[src/rtl/skid_buf_pkg.sv]
// Shared types and constants for the ready-registering skid buffer.
// The SKID_BUF_STATS_EN build option adds statistics counters; their width is set here.
package skid_buf_pkg;

  localparam int DEFAULT_DATA_W = 32;
  localparam int STAT_W         = 32;

  typedef enum logic [1:0] {
    EMPTY = 2'd0,
    BUSY  = 2'd1,
    FULL  = 2'd2
  } skid_state_t;

  // Occupancy reported on level; the state encoding is never exposed directly.
  function automatic logic [1:0] level_of(skid_state_t s);
    case (s)
      EMPTY:   return 2'd0;
      BUSY:    return 2'd1;
      FULL:    return 2'd2;
      default: return 2'd0;
    endcase
  endfunction

endpackage

[src/rtl/skid_buf_if.sv]
// Valid/ready bundle around the skid buffer: upstream, downstream, occupancy.
// The statistics members exist only when SKID_BUF_STATS_EN is defined.
interface skid_buf_if
  import skid_buf_pkg::*;
#(
  parameter int DATA_W = DEFAULT_DATA_W
);

  logic              in_valid;
  logic [DATA_W-1:0] in_data;
  logic              in_ready;
  logic              out_valid;
  logic [DATA_W-1:0] out_data;
  logic              out_ready;
  logic [1:0]        level;
`ifdef SKID_BUF_STATS_EN
  logic [STAT_W-1:0] in_count;
  logic [STAT_W-1:0] out_count;
  logic [STAT_W-1:0] stall_count;
`endif

  // slave: the buffer itself; master: the surrounding producer/consumer.
  modport slave (
    input  in_valid, in_data, out_ready,
    output in_ready, out_valid, out_data, level
`ifdef SKID_BUF_STATS_EN
    , output in_count, out_count, stall_count
`endif
  );

  modport master (
    output in_valid, in_data, out_ready,
    input  in_ready, out_valid, out_data, level
`ifdef SKID_BUF_STATS_EN
    , input in_count, out_count, stall_count
`endif
  );

endinterface

[src/rtl/skid_buf_stat_cnt.sv]
// Single wrapping event counter with enable and synchronous reset.
module skid_buf_stat_cnt
  import skid_buf_pkg::*;
#(
  parameter int W = STAT_W
) (
  input  logic         clk,
  input  logic         rst,
  input  logic         en_i,
  output logic [W-1:0] count_o
);

  logic [W-1:0] count_q;
  logic [W-1:0] count_d;

  always_comb begin
    count_d = count_q;
    if (en_i) begin
      count_d = count_q + {{(W-1){1'b0}}, 1'b1};
    end
  end

  always_ff @(posedge clk) begin
    if (rst) begin
      count_q <= '0;
    end else begin
      count_q <= count_d;
    end
  end

  assign count_o = count_q;

endmodule

[src/rtl/skid_buffer.sv]
// Two-entry valid/ready slice with in_ready and out_valid driven from flops.
// Define SKID_BUF_STATS_EN to add in/out/stall counters on the interface.
//
// state | meaning
// EMPTY | no beat held, out_valid=0, in_ready=1
// BUSY  | main entry holds the head beat
// FULL  | main and skid both hold beats, in_ready=0
module skid_buffer
  import skid_buf_pkg::*;
#(
  parameter int DATA_W = DEFAULT_DATA_W
) (
  input  logic      clk,
  input  logic      rst,
  skid_buf_if.slave bus
);

  skid_state_t       state_q, state_d;
  logic [DATA_W-1:0] main_q, main_d;
  logic [DATA_W-1:0] skid_q, skid_d;
  logic              in_ready_q;
  logic              out_valid_q;
  logic [1:0]        level_q;
  logic              in_fire;
  logic              out_fire;

  assign in_fire  = bus.in_valid & in_ready_q;
  assign out_fire = out_valid_q & bus.out_ready;

  always_comb begin
    state_d = state_q;
    main_d  = main_q;
    skid_d  = skid_q;
    case (state_q)
      EMPTY: begin
        if (in_fire) begin
          main_d  = bus.in_data;
          state_d = BUSY;
        end
      end
      BUSY: begin
        if (in_fire && out_fire) begin
          main_d = bus.in_data;
        end else if (in_fire) begin
          skid_d  = bus.in_data;
          state_d = FULL;
        end else if (out_fire) begin
          state_d = EMPTY;
        end
      end
      FULL: begin
        // in_ready is low here, so only the drain side can move.
        if (out_fire) begin
          main_d  = skid_q;
          state_d = BUSY;
        end
      end
      default: state_d = EMPTY;
    endcase
  end

  // Handshake flags are re-derived from the next state so they stay flop outputs.
  always_ff @(posedge clk) begin
    if (rst) begin
      state_q     <= EMPTY;
      main_q      <= '0;
      skid_q      <= '0;
      in_ready_q  <= 1'b1;
      out_valid_q <= 1'b0;
      level_q     <= 2'd0;
    end else begin
      state_q     <= state_d;
      main_q      <= main_d;
      skid_q      <= skid_d;
      in_ready_q  <= (state_d != FULL);
      out_valid_q <= (state_d != EMPTY);
      level_q     <= level_of(state_d);
    end
  end

  assign bus.in_ready  = in_ready_q;
  assign bus.out_valid = out_valid_q;
  assign bus.out_data  = main_q;
  assign bus.level     = level_q;

`ifdef SKID_BUF_STATS_EN
  logic              stall;
  logic [STAT_W-1:0] in_count_w;
  logic [STAT_W-1:0] out_count_w;
  logic [STAT_W-1:0] stall_count_w;

  assign stall = out_valid_q & ~bus.out_ready;

  skid_buf_stat_cnt #(.W(STAT_W)) u_in_cnt (
    .clk     (clk),
    .rst     (rst),
    .en_i    (in_fire),
    .count_o (in_count_w)
  );

  skid_buf_stat_cnt #(.W(STAT_W)) u_out_cnt (
    .clk     (clk),
    .rst     (rst),
    .en_i    (out_fire),
    .count_o (out_count_w)
  );

  skid_buf_stat_cnt #(.W(STAT_W)) u_stall_cnt (
    .clk     (clk),
    .rst     (rst),
    .en_i    (stall),
    .count_o (stall_count_w)
  );

  assign bus.in_count    = in_count_w;
  assign bus.out_count   = out_count_w;
  assign bus.stall_count = stall_count_w;
`endif

endmodule

[src/flat_wrapper.sv]
// flat-port wrapper written by rule: the top's interface ports become plain ports
module skid_buffer_flat import skid_buf_pkg::*;
#(
  parameter int DATA_W = DEFAULT_DATA_W
)
  (clk, rst, bus_in_valid, bus_in_data, bus_out_ready, bus_in_ready, bus_out_valid, bus_out_data, bus_level);
  skid_buf_if #(.DATA_W(DATA_W)) bus_i ();
  input  logic clk;
  input  logic rst;
  input wire logic [$bits(bus_i.in_valid)-1:0] bus_in_valid;
  input wire logic [$bits(bus_i.in_data)-1:0] bus_in_data;
  input wire logic [$bits(bus_i.out_ready)-1:0] bus_out_ready;
  output wire logic [$bits(bus_i.in_ready)-1:0] bus_in_ready;
  output wire logic [$bits(bus_i.out_valid)-1:0] bus_out_valid;
  output wire logic [$bits(bus_i.out_data)-1:0] bus_out_data;
  output wire logic [$bits(bus_i.level)-1:0] bus_level;
  assign bus_i.in_valid = bus_in_valid;
  assign bus_i.in_data = bus_in_data;
  assign bus_i.out_ready = bus_out_ready;
  assign bus_in_ready = bus_i.in_ready;
  assign bus_out_valid = bus_i.out_valid;
  assign bus_out_data = bus_i.out_data;
  assign bus_level = bus_i.level;
  skid_buffer #(.DATA_W(DATA_W)) u_core (.clk(clk), .rst(rst), .bus(bus_i));
endmodule
[config.mk]
export PLATFORM = asap7
export DESIGN_NAME = skid_buffer_flat
export DESIGN_NICKNAME = d
export VERILOG_FILES = /design/src/rtl/skid_buf_pkg.sv /design/src/rtl/skid_buf_if.sv /design/src/rtl/skid_buf_stat_cnt.sv /design/src/rtl/skid_buffer.sv /design/src/flat_wrapper.sv
export SDC_FILE = /design/constraint.sdc
export NUM_CORES = 1
export LEC_CHECK = 0
export ABC_CLOCK_PERIOD_IN_PS = 280
export BUFFER_PORTS_ARGS = -buffer_cell BUFx2_ASAP7_75t_R
export CORE_AREA = 1 1 11.1 11.3
export CORNER = TC
export CTS_CLUSTER_DIAMETER = 40
export DETAILED_ROUTE_END_ITERATION = 16
export DIE_AREA = 0 0 12.1 12.3
export PLACE_DENSITY = 0.73
export SYNTH_ARGS = -nofsm -noshare
export SYNTH_HDL_FRONTEND = slang
export SYNTH_SLANG_ARGS = --single-unit
export TNS_END_PERCENT = 100
[constraint.sdc]
# times in ps, capacitances in fF
create_clock -name clk -period 280 [get_ports clk]
set_input_delay 14 -clock clk [delete_from_list [all_inputs] [get_ports clk]]
set_output_delay 14 -clock clk [all_outputs]
set_load 2 [all_outputs]
==> results of run 1 <==
cells in the final DEF, fill, tap and decap left out, types with 2 or more instances in the layout:
cell type    n
AO21x2      30
OR4x2        2
AND5x1      32
BUFx3       13
DFFHQNx1    70
OR3x1       33
AOI21x1      3
AO21x1      39
BUFx2      120
INVx2        2
INVx1       71
OA21x2       2
NAND2x1      2
OA211x2     64
BUFx6f       2
BUFx24       2
Yosys cell counts, types with 2 or more instances:
library cell | count | area share (%)
AND5x1 | 32 | 7.5
AO21x1 | 39 | 6.8
AO21x2 | 30 | 6.1
AOI21x1 | 3 | 0.70
BUFx2 | 32 | 4.7
BUFx3 | 4 | 0.70
BUFx6f | 7 | 2.0
DFFHQNx1 | 70 | 41
INVx1 | 72 | 6.3
NAND2x1 | 2 | 0.35
OA211x2 | 64 | 15
OA21x2 | 2 | 0.41
OR3x1 | 33 | 5.8
OR4x2 | 2 | 0.47
cell type report:
class	count	area share, %
multi-input cells	213	37.3
flip-flops and latches	70	34.0
repair buffers	126	15.8
inverters	73	5.36
well taps	74	3.59
clock buffers	13	3.08
clock inverters	3	0.849
worst paths after layout:
kind | startpoint | cells after the start | to
setup reg to reg | u_core.state_q[1] | 5 | u_core.bus.out_data[14]
hold / removal | rst | 4 | u_core.bus.in_ready
hold reg to reg | u_core.skid_q[27] | 2 | u_core.skid_q[27]
setup / recovery | u_core.state_q[1] | 5 | u_core.bus.out_data[14]
metal layers:
layer	track usage [%]	vias to the layer above	part of all wire [%]
M1	-	1613	-
M2	21.3	2209	38
M3	18.9	296	48
M4	2.63	51	10
M5	3.47	0	3.5
M6	0	0	0
M7	0	-	0
state kept, by name (all words and copies together), names as in the netlist:
name,cells
u_core.bus.out_valid,1
u_core.bus.in_ready,1
u_core.bus.level,2
u_core.state_q,2
u_core.skid_q,32
u_core.bus.out_data,32
worst max-delay path: cells and delay by family (launching register included):
kind                   cells  cell delay (ps)
buffers and inverters      2               70
AO/OA/AOI/OAI              1               25
flip-flops                 1               63
AND/OR/NAND/NOR            2              104
logic make-up after synthesis:
group / count (synthesis)
AOI/OAI and AO/OA: 140
buffers and inverters: 117
DFF: 70
and+or+nand+nor: 73
report_power, final:
part           switching [mW]  internal [mW]  leakage, nW
sequential            0.00875          0.339         15.6
clock                   0.118          0.131         2.86
combinational           0.101         0.0930         35.9
==> reports/qor.log, run 1 <==
INFO  outcome        run_status=complete, no violations
INFO  cells_and_area final_util=59.9%
INFO  logic_synthesis synth-main-ff-cell=DFFHQNx1
INFO  sta            slew_viol_final=0
INFO  route          post_drt_via_cell_ratio=7.29
INFO  setup_path     timing.critical_path.to_type=register
INFO  cells_and_area layout.cell_area.non_filler=60.1um^2
INFO  logic_synthesis synth-compound-area-share=29.7%
INFO  cells_and_area fin_cells=572
INFO  clock_network  cts_max_path_buffers=2
INFO  logic_synthesis synth_simple_gate_area_share=15.3%
INFO  power_and_ir_drop power-per-cell-area=13200mW/mm^2
INFO  power_and_ir_drop peakVddDrop=4790uV
INFO  sta            finalSetupViolations=0
INFO  clock_network  cts_repair_resize_count=0
INFO  run            maxCapViolCount=0
INFO  sta            timing.fmax=3740MHz
INFO  clock_network  clk_latency=67ps
INFO  sta            relative_max_transition_margin=38.5%
INFO  cells_and_area finish.net_count=529
INFO  sta            final_hold_viol_count=0
INFO  sta            rsz0062_at_grt=false
INFO  floorplanning  dieArea=149um^2
INFO  clock_network  clk_root_buffer_cell=BUFx2
INFO  clock_network  cts_made_buffers=9
INFO  cells_and_area final-seq-area=20.4um^2
INFO  floorplanning  initial_core_util=49.7%
INFO  route          drt-pass1-iter-count=3
INFO  sta            total_neg_setup_slack=0ps
INFO  logic_synthesis asyncSetResetFlopFracSynth=0%
INFO  placement      placedInstanceArea=54.8um^2
INFO  setup_path     cell_with_the_largest_stage_delay_on_the_worst_path=OR5x2
INFO  sta            post-route-worst-setup-slack=12.9ps
INFO  placement      placed_cells_incl_taps=516
INFO  cells_and_area signed_area_change_from_the_synthesized_netlist_to_the_final_layout=20.5%
INFO  power_and_ir_drop power_total=0.791mW
INFO  sta            period_share=95.4%
INFO  logic_synthesis synth.yosys.seq_area_share=40.9%
INFO  placement      place.gp.congestion=0.520
INFO  global_routing gr-usage-all-layers=9.49%
INFO  setup_path     timing.critical_path.from_type=register
INFO  cells_and_area multi_input_area=22.4um^2
INFO  clock_network  clock-sinks=70
INFO  logic_synthesis synth_cell_type_count=22
INFO  floorplanning  die_height=12.3um
INFO  logic_synthesis syn-instance-count=400
INFO  global_routing grt_start_max_net_pins=99
INFO  sta            holdWs=6.41ps
INFO  route          initialDrtViolationCount=174
INFO  route          m4RoutedLength=115um
INFO  clock_network  postCtsSetupRepairBufs=0
INFO  global_routing grt_pass1_vias=3931
INFO  logic_synthesis synth_xor_xnor_area_share=0%
INFO  route          routed_wire_length_per_instance=1.97um
INFO  floorplanning  design.core.area=100um^2
INFO  setup_path     crit_path_max_fanout=32
INFO  global_routing grt_pass1_wl=1.84mm
INFO  clock_network  hold_buffers=40
INFO  logic_synthesis synthesized_nets=436
INFO  clock_network  clock_tree_from_tritoncts=done
INFO  clock_network  cts_clock_pin_slew_for_the_worst_setup_and_hold_paths=37ps
INFO  route          route.final.wire_length=1.13mm
INFO  placement      buffer_ports.inserted=71
INFO  setup_path     critPathRequiredTime=345ps
INFO  floorplanning  chipWidth=12.1um
INFO  route          via_count=4169
INFO  setup_path     max_stage_delay=66ps
INFO  sta            tightest_slew=197ps
INFO  global_routing grt.overflow.total=0
INFO  setup_path     slack_of_the_worst_reg_to_reg_path=13ps
INFO  power_and_ir_drop power.leakage=54.4nW
INFO  logic_synthesis ys_seq_elements=70
INFO  setup_path     arrival=332ps
INFO  route          drt_drc_violations_left=0
INFO  placement      pre_cts_ws=22.9ps
INFO  logic_synthesis synth_comb_area_leader=compound AO/OA/AOI/OAI gates
INFO  hold_path      min_path_type=input pin to register
INFO  cells_and_area antennaDiodeCount=0
INFO  cells_and_area filler_cell_count=580
INFO  floorplanning  floorplan.rows=37
INFO  sta            fin_worst_skew=6.21ps
INFO  setup_path     setup.worst_path.class=register to register
INFO  logic_synthesis syn_avg_cell_area=0.125um^2
INFO  placement      dp_hpwl=679um
INFO  setup_path     worstPathCellList=INVx2 -> OR5x2 -> BUFx3 -> AND5x1 -> AO21x2
INFO  logic_synthesis number_of_warning_messages_in_the_yosys_log=1
INFO  route          route.m3.wl=540um
INFO  cells_and_area final_layout_size_suffix_gt1_share=49.2%
INFO  sta            min_period=267ps
INFO  logic_synthesis mappedNetlistArea=49.8um^2
INFO  route          m2Wirelength=430um
INFO  route          drt.antenna.violating_nets=0
INFO  clock_network  h_tree_depth=3
INFO  logic_synthesis synth_adder_area_share=0%
INFO  floorplanning  io_pins=72
Note: power is estimated with default switching activity, not from simulation.
==> inputs of run 2 (changes only) <==
Settings changed: BUFFER_PORTS_ARGS -buffer_cell BUFx2_ASAP7_75t_R to not set, DONT_BUFFER_PORTS set to 1, PLACE_DENSITY 0.73 to 0.67, SYNTH_HIERARCHICAL set to 1, SYNTH_MINIMUM_KEEP_SIZE set to 0.
==> reports/qor.log, run 2 <==
INFO  clock_network  cts_made_buffers=9 [unchanged]
INFO  logic_synthesis synthesized_nets=434 [-0.46%]
INFO  sta            final_hold_viol_count=0 [unchanged]
INFO  sta            total_neg_setup_slack=0ps [unchanged]
INFO  cells_and_area finish.net_count=523 [-1.1%]
INFO  placement      place.gp.congestion=0.526 [+1.3%]
INFO  power_and_ir_drop power.net_switching=0.215mW [-5.9%]
INFO  placement      dp_hpwl=680um [+0.10%]
INFO  placement      placedInstanceArea=50.0um^2 [-8.8%]
INFO  setup_path     setup.worst_path.class=register to register
INFO  floorplanning  design.core.area=100um^2 [unchanged]
INFO  setup_path     arrival=333ps [about the same]
INFO  clock_network  clk_latency=63ps [-3 ps]
INFO  setup_path     launching_point_of_the_worst_reg2reg_path=u_core/state_q[1]
INFO  global_routing grt_start_max_net_pins=57 [-42%]
INFO  sta            relative_max_transition_margin=65.4% [+27 points]
INFO  setup_path     timing.critical_path.from_type=register
INFO  route          post_drt_via_cell_ratio=7.23 [-0.83%]
INFO  power_and_ir_drop peakVddDrop=4190uV [-13%]
INFO  placement      placed_cells_incl_taps=447 [-13%]
INFO  power_and_ir_drop share_seq_of_total_power=48.5% [+4.5 points]
INFO  setup_path     worstPathCellList=INVx4 -> OR5x2 -> BUFx3 -> AND5x1 -> AO21x2
INFO  logic_synthesis synth.yosys.seq_area_share=41.1% [+0.17 points]
INFO  floorplanning  die_height=12.3um [unchanged]
INFO  sta            slew_viol_final=0 [unchanged]
INFO  logic_synthesis synth_largest_type_area_fraction=41.1% [+0.17 points]
INFO  route          via_count=4091 [-1.9%]
INFO  power_and_ir_drop power.share.switching=29.7% [+0.84 points]
INFO  cells_and_area signed_area_change_from_the_synthesized_netlist_to_the_final_layout=18.5%
INFO  global_routing gr-usage-all-layers=9.28% [-0.21 points]
INFO  sta            finalSetupViolations=0 [unchanged]
INFO  clock_network  clk_root_buffer_cell=BUFx2
INFO  route          initialDrtViolationCount=129 [-26%]
INFO  cells_and_area layout.cell_area.non_filler=58.8um^2 [-2.1%]
INFO  logic_synthesis mappedNetlistArea=49.6um^2 [-0.41%]
INFO  clock_network  postCtsSetupRepairBufs=0 [unchanged]
INFO  route          drt.antenna.violating_nets=0 [unchanged]
INFO  power_and_ir_drop power.leakage=53.7nW [-1.3%]
INFO  logic_synthesis syn-instance-count=398 [-0.50%]
INFO  route          drt_drc_violations_left=0 [unchanged]
INFO  logic_synthesis synth-main-ff-cell=DFFHQNx1
INFO  setup_path     timing.critical_path.to_type=register
INFO  setup_path     max_stage_delay=77ps [+12 ps]
INFO  hold_path      min_path_type=input pin to register
INFO  global_routing grt_pass1_wl=1.79mm [-2.9%]
INFO  route          drt-pass1-iter-count=4 [+1]
INFO  floorplanning  initial_core_util=49.5% [-0.20 points]
INFO  sta            timing.fmax=3690MHz [-1.5%]
INFO  logic_synthesis ys_seq_elements=70 [unchanged]
INFO  logic_synthesis syn_avg_cell_area=0.125um^2 [about the same]
INFO  logic_synthesis yosys-top-cells-count=72 x INVx1, 70 x DFFHQNx1, 68 x AO21x1
INFO  clock_network  cts_max_path_buffers=2 [unchanged]
INFO  route          route.final.wire_length=1.13mm [+0.44%]
INFO  power_and_ir_drop combPwrFrac=28.7% [+4.2 points]
INFO  sta            rsz0062_at_grt=false
INFO  logic_synthesis asyncSetResetFlopFracSynth=0% [unchanged]
INFO  logic_synthesis synth_cell_type_count=21 [-4.5%]
INFO  clock_network  cts_clock_pin_slew_for_the_worst_setup_and_hold_paths=33ps [-5 ps]
INFO  run            maxCapViolCount=0 [unchanged]
INFO  cells_and_area final_cell_mix=116 x BUFx2, 71 x INVx1, 70 x DFFHQNx1
INFO  setup_path     critical_path.startpoint=u_core/state_q[1]
INFO  global_routing grt.overflow.total=0 [unchanged]
INFO  logic_synthesis post-synth-top-count-cell=INVx1
INFO  floorplanning  floorplan.rows=37 [unchanged]
INFO  sta            period_share=96.8% [+1.4 points]
INFO  power_and_ir_drop clock_power_share=22.8% [-8.7 points]
INFO  setup_path     crit_path_max_fanout=32 [unchanged]
INFO  cells_and_area fin_cells=566 [-1.0%]
INFO  hold_path      hold_start=bus_in_valid
INFO  placement      buffer_ports.inserted=0 [-100%]
INFO  floorplanning  dieArea=149um^2 [unchanged]
INFO  clock_network  clock-sinks=70 [unchanged]
INFO  clock_network  h_tree_depth=3 [unchanged]
INFO  logic_synthesis post-synth-top-area-cell=DFFHQNx1
INFO  setup_path     cell_with_the_largest_stage_delay_on_the_worst_path=DFFHQNx1
INFO  global_routing grt_pass1_vias=3801 [-3.3%]
INFO  sta            fin_worst_skew=5.13ps [-1.08 ps]
INFO  sta            min_period=271ps [+4.02 ps]
INFO  outcome        run_status=complete, no violations
INFO  cells_and_area antennaDiodeCount=0 [unchanged]
INFO  setup_path     critPathRequiredTime=342ps [-3 ps]
INFO  sta            tightest_slew=111ps [-86.0 ps]
INFO  setup_path     critPathTopFamily=simple AND/OR/NAND/NOR gates
INFO  cells_and_area filler_cell_count=551 [-5.0%]
INFO  cells_and_area final_layout_size_suffix_gt1_share=49.8% [+0.60 points]
INFO  floorplanning  io_pins=72 [unchanged]
INFO  logic_synthesis number_of_warning_messages_in_the_yosys_log=33 [+32]
INFO  route          routed_wire_length_per_instance=2.00um [+1.5%]
INFO  clock_network  clock_tree_from_tritoncts=done
INFO  floorplanning  chipWidth=12.1um [unchanged]
INFO  logic_synthesis synth.top_cells.by_area=DFFHQNx1 41%, OA211x2 16%, AO21x1 12%
INFO  clock_network  cts_repair_resize_count=0 [unchanged]
INFO  power_and_ir_drop p_int=0.509mW [-9.7%]
INFO  power_and_ir_drop power-per-cell-area=12300mW/mm^2 [-6.6%]
INFO  cells_and_area layout_commonest_cell=BUFx2
INFO  setup_path     cp_num_buf_inv=2 [unchanged]
INFO  clock_network  hold_buffers=101 [+150%]
-- run 2: worst min-delay path, delay by kind of cell --
| kind | cells | cell delay (ps) |
|---|---|---|
| compound gates | 2 | 49 |
| buf+inv | 1 | 13 |
| simple gates | 1 | 10 |
-- run 2: cell type report --
class | count | area (um^2) | share of cell area, %
clock buffers | 16 | 1.30 | 2.21
inverters | 73 | 3.25 | 5.53
multi-input cells | 213 | 22.4 | 38.1
flip-flops and latches | 70 | 20.4 | 34.7
well taps | 74 | 2.16 | 3.67
repair buffers | 120 | 9.29 | 15.8
-- run 2: metal layers --
layer | wire length [um] | up-vias | global-route usage, %
M1 | - | 1601 | -
M2 | 433 | 2163 | 20.5
M3 | 538 | 277 | 18.3
M4 | 115 | 50 | 3.06
M5 | 43 | 0 | 3.55
M6 | 0 | 0 | 0
M7 | 0 | - | 0
-- run 2: metrics by stage --
stage	utilization (%)	total power [mW]	worst slack (ps)	hold WS, ps
2_1_floorplan	-	0.527	30.1	8.71
3_3_place_gp	49.8	0.538	22.4	9.10
3_5_place_dp	49.8	0.540	19.6	9.42
4_1_cts	58.5	0.723	13.9	-4.98
5_1_grt	58.6	0.744	3.72	0.356
6_report	58.6	0.723	8.89	5.51
-- run 2: logic make-up after synthesis --
logic type | synth area share [%]
compound gates | 34.8
buf+inv | 13.7
flops | 41.1
simple gates | 10.4
-- run 2: final timing paths --
kind | to | slack [ps] | depth (start not counted)
setup / recovery | u_core/bus.out_data[13] | 9 | 5
hold / removal | u_core/state_q[0] | 6 | 4
setup reg to reg | u_core/bus.out_data[13] | 9 | 5
hold reg to reg | u_core/bus.out_data[30] | 90 | 3
-- run 2: power by group through the flow --
stage	registers [mW]	logic, mW	clock network, mW
after global placement	0.364	0.174	0
final	0.351	0.207	0.165
after CTS	0.351	0.206	0.166
after floorplan	0.363	0.164	0
after detailed placement	0.364	0.176	0
after global routing	0.352	0.217	0.175
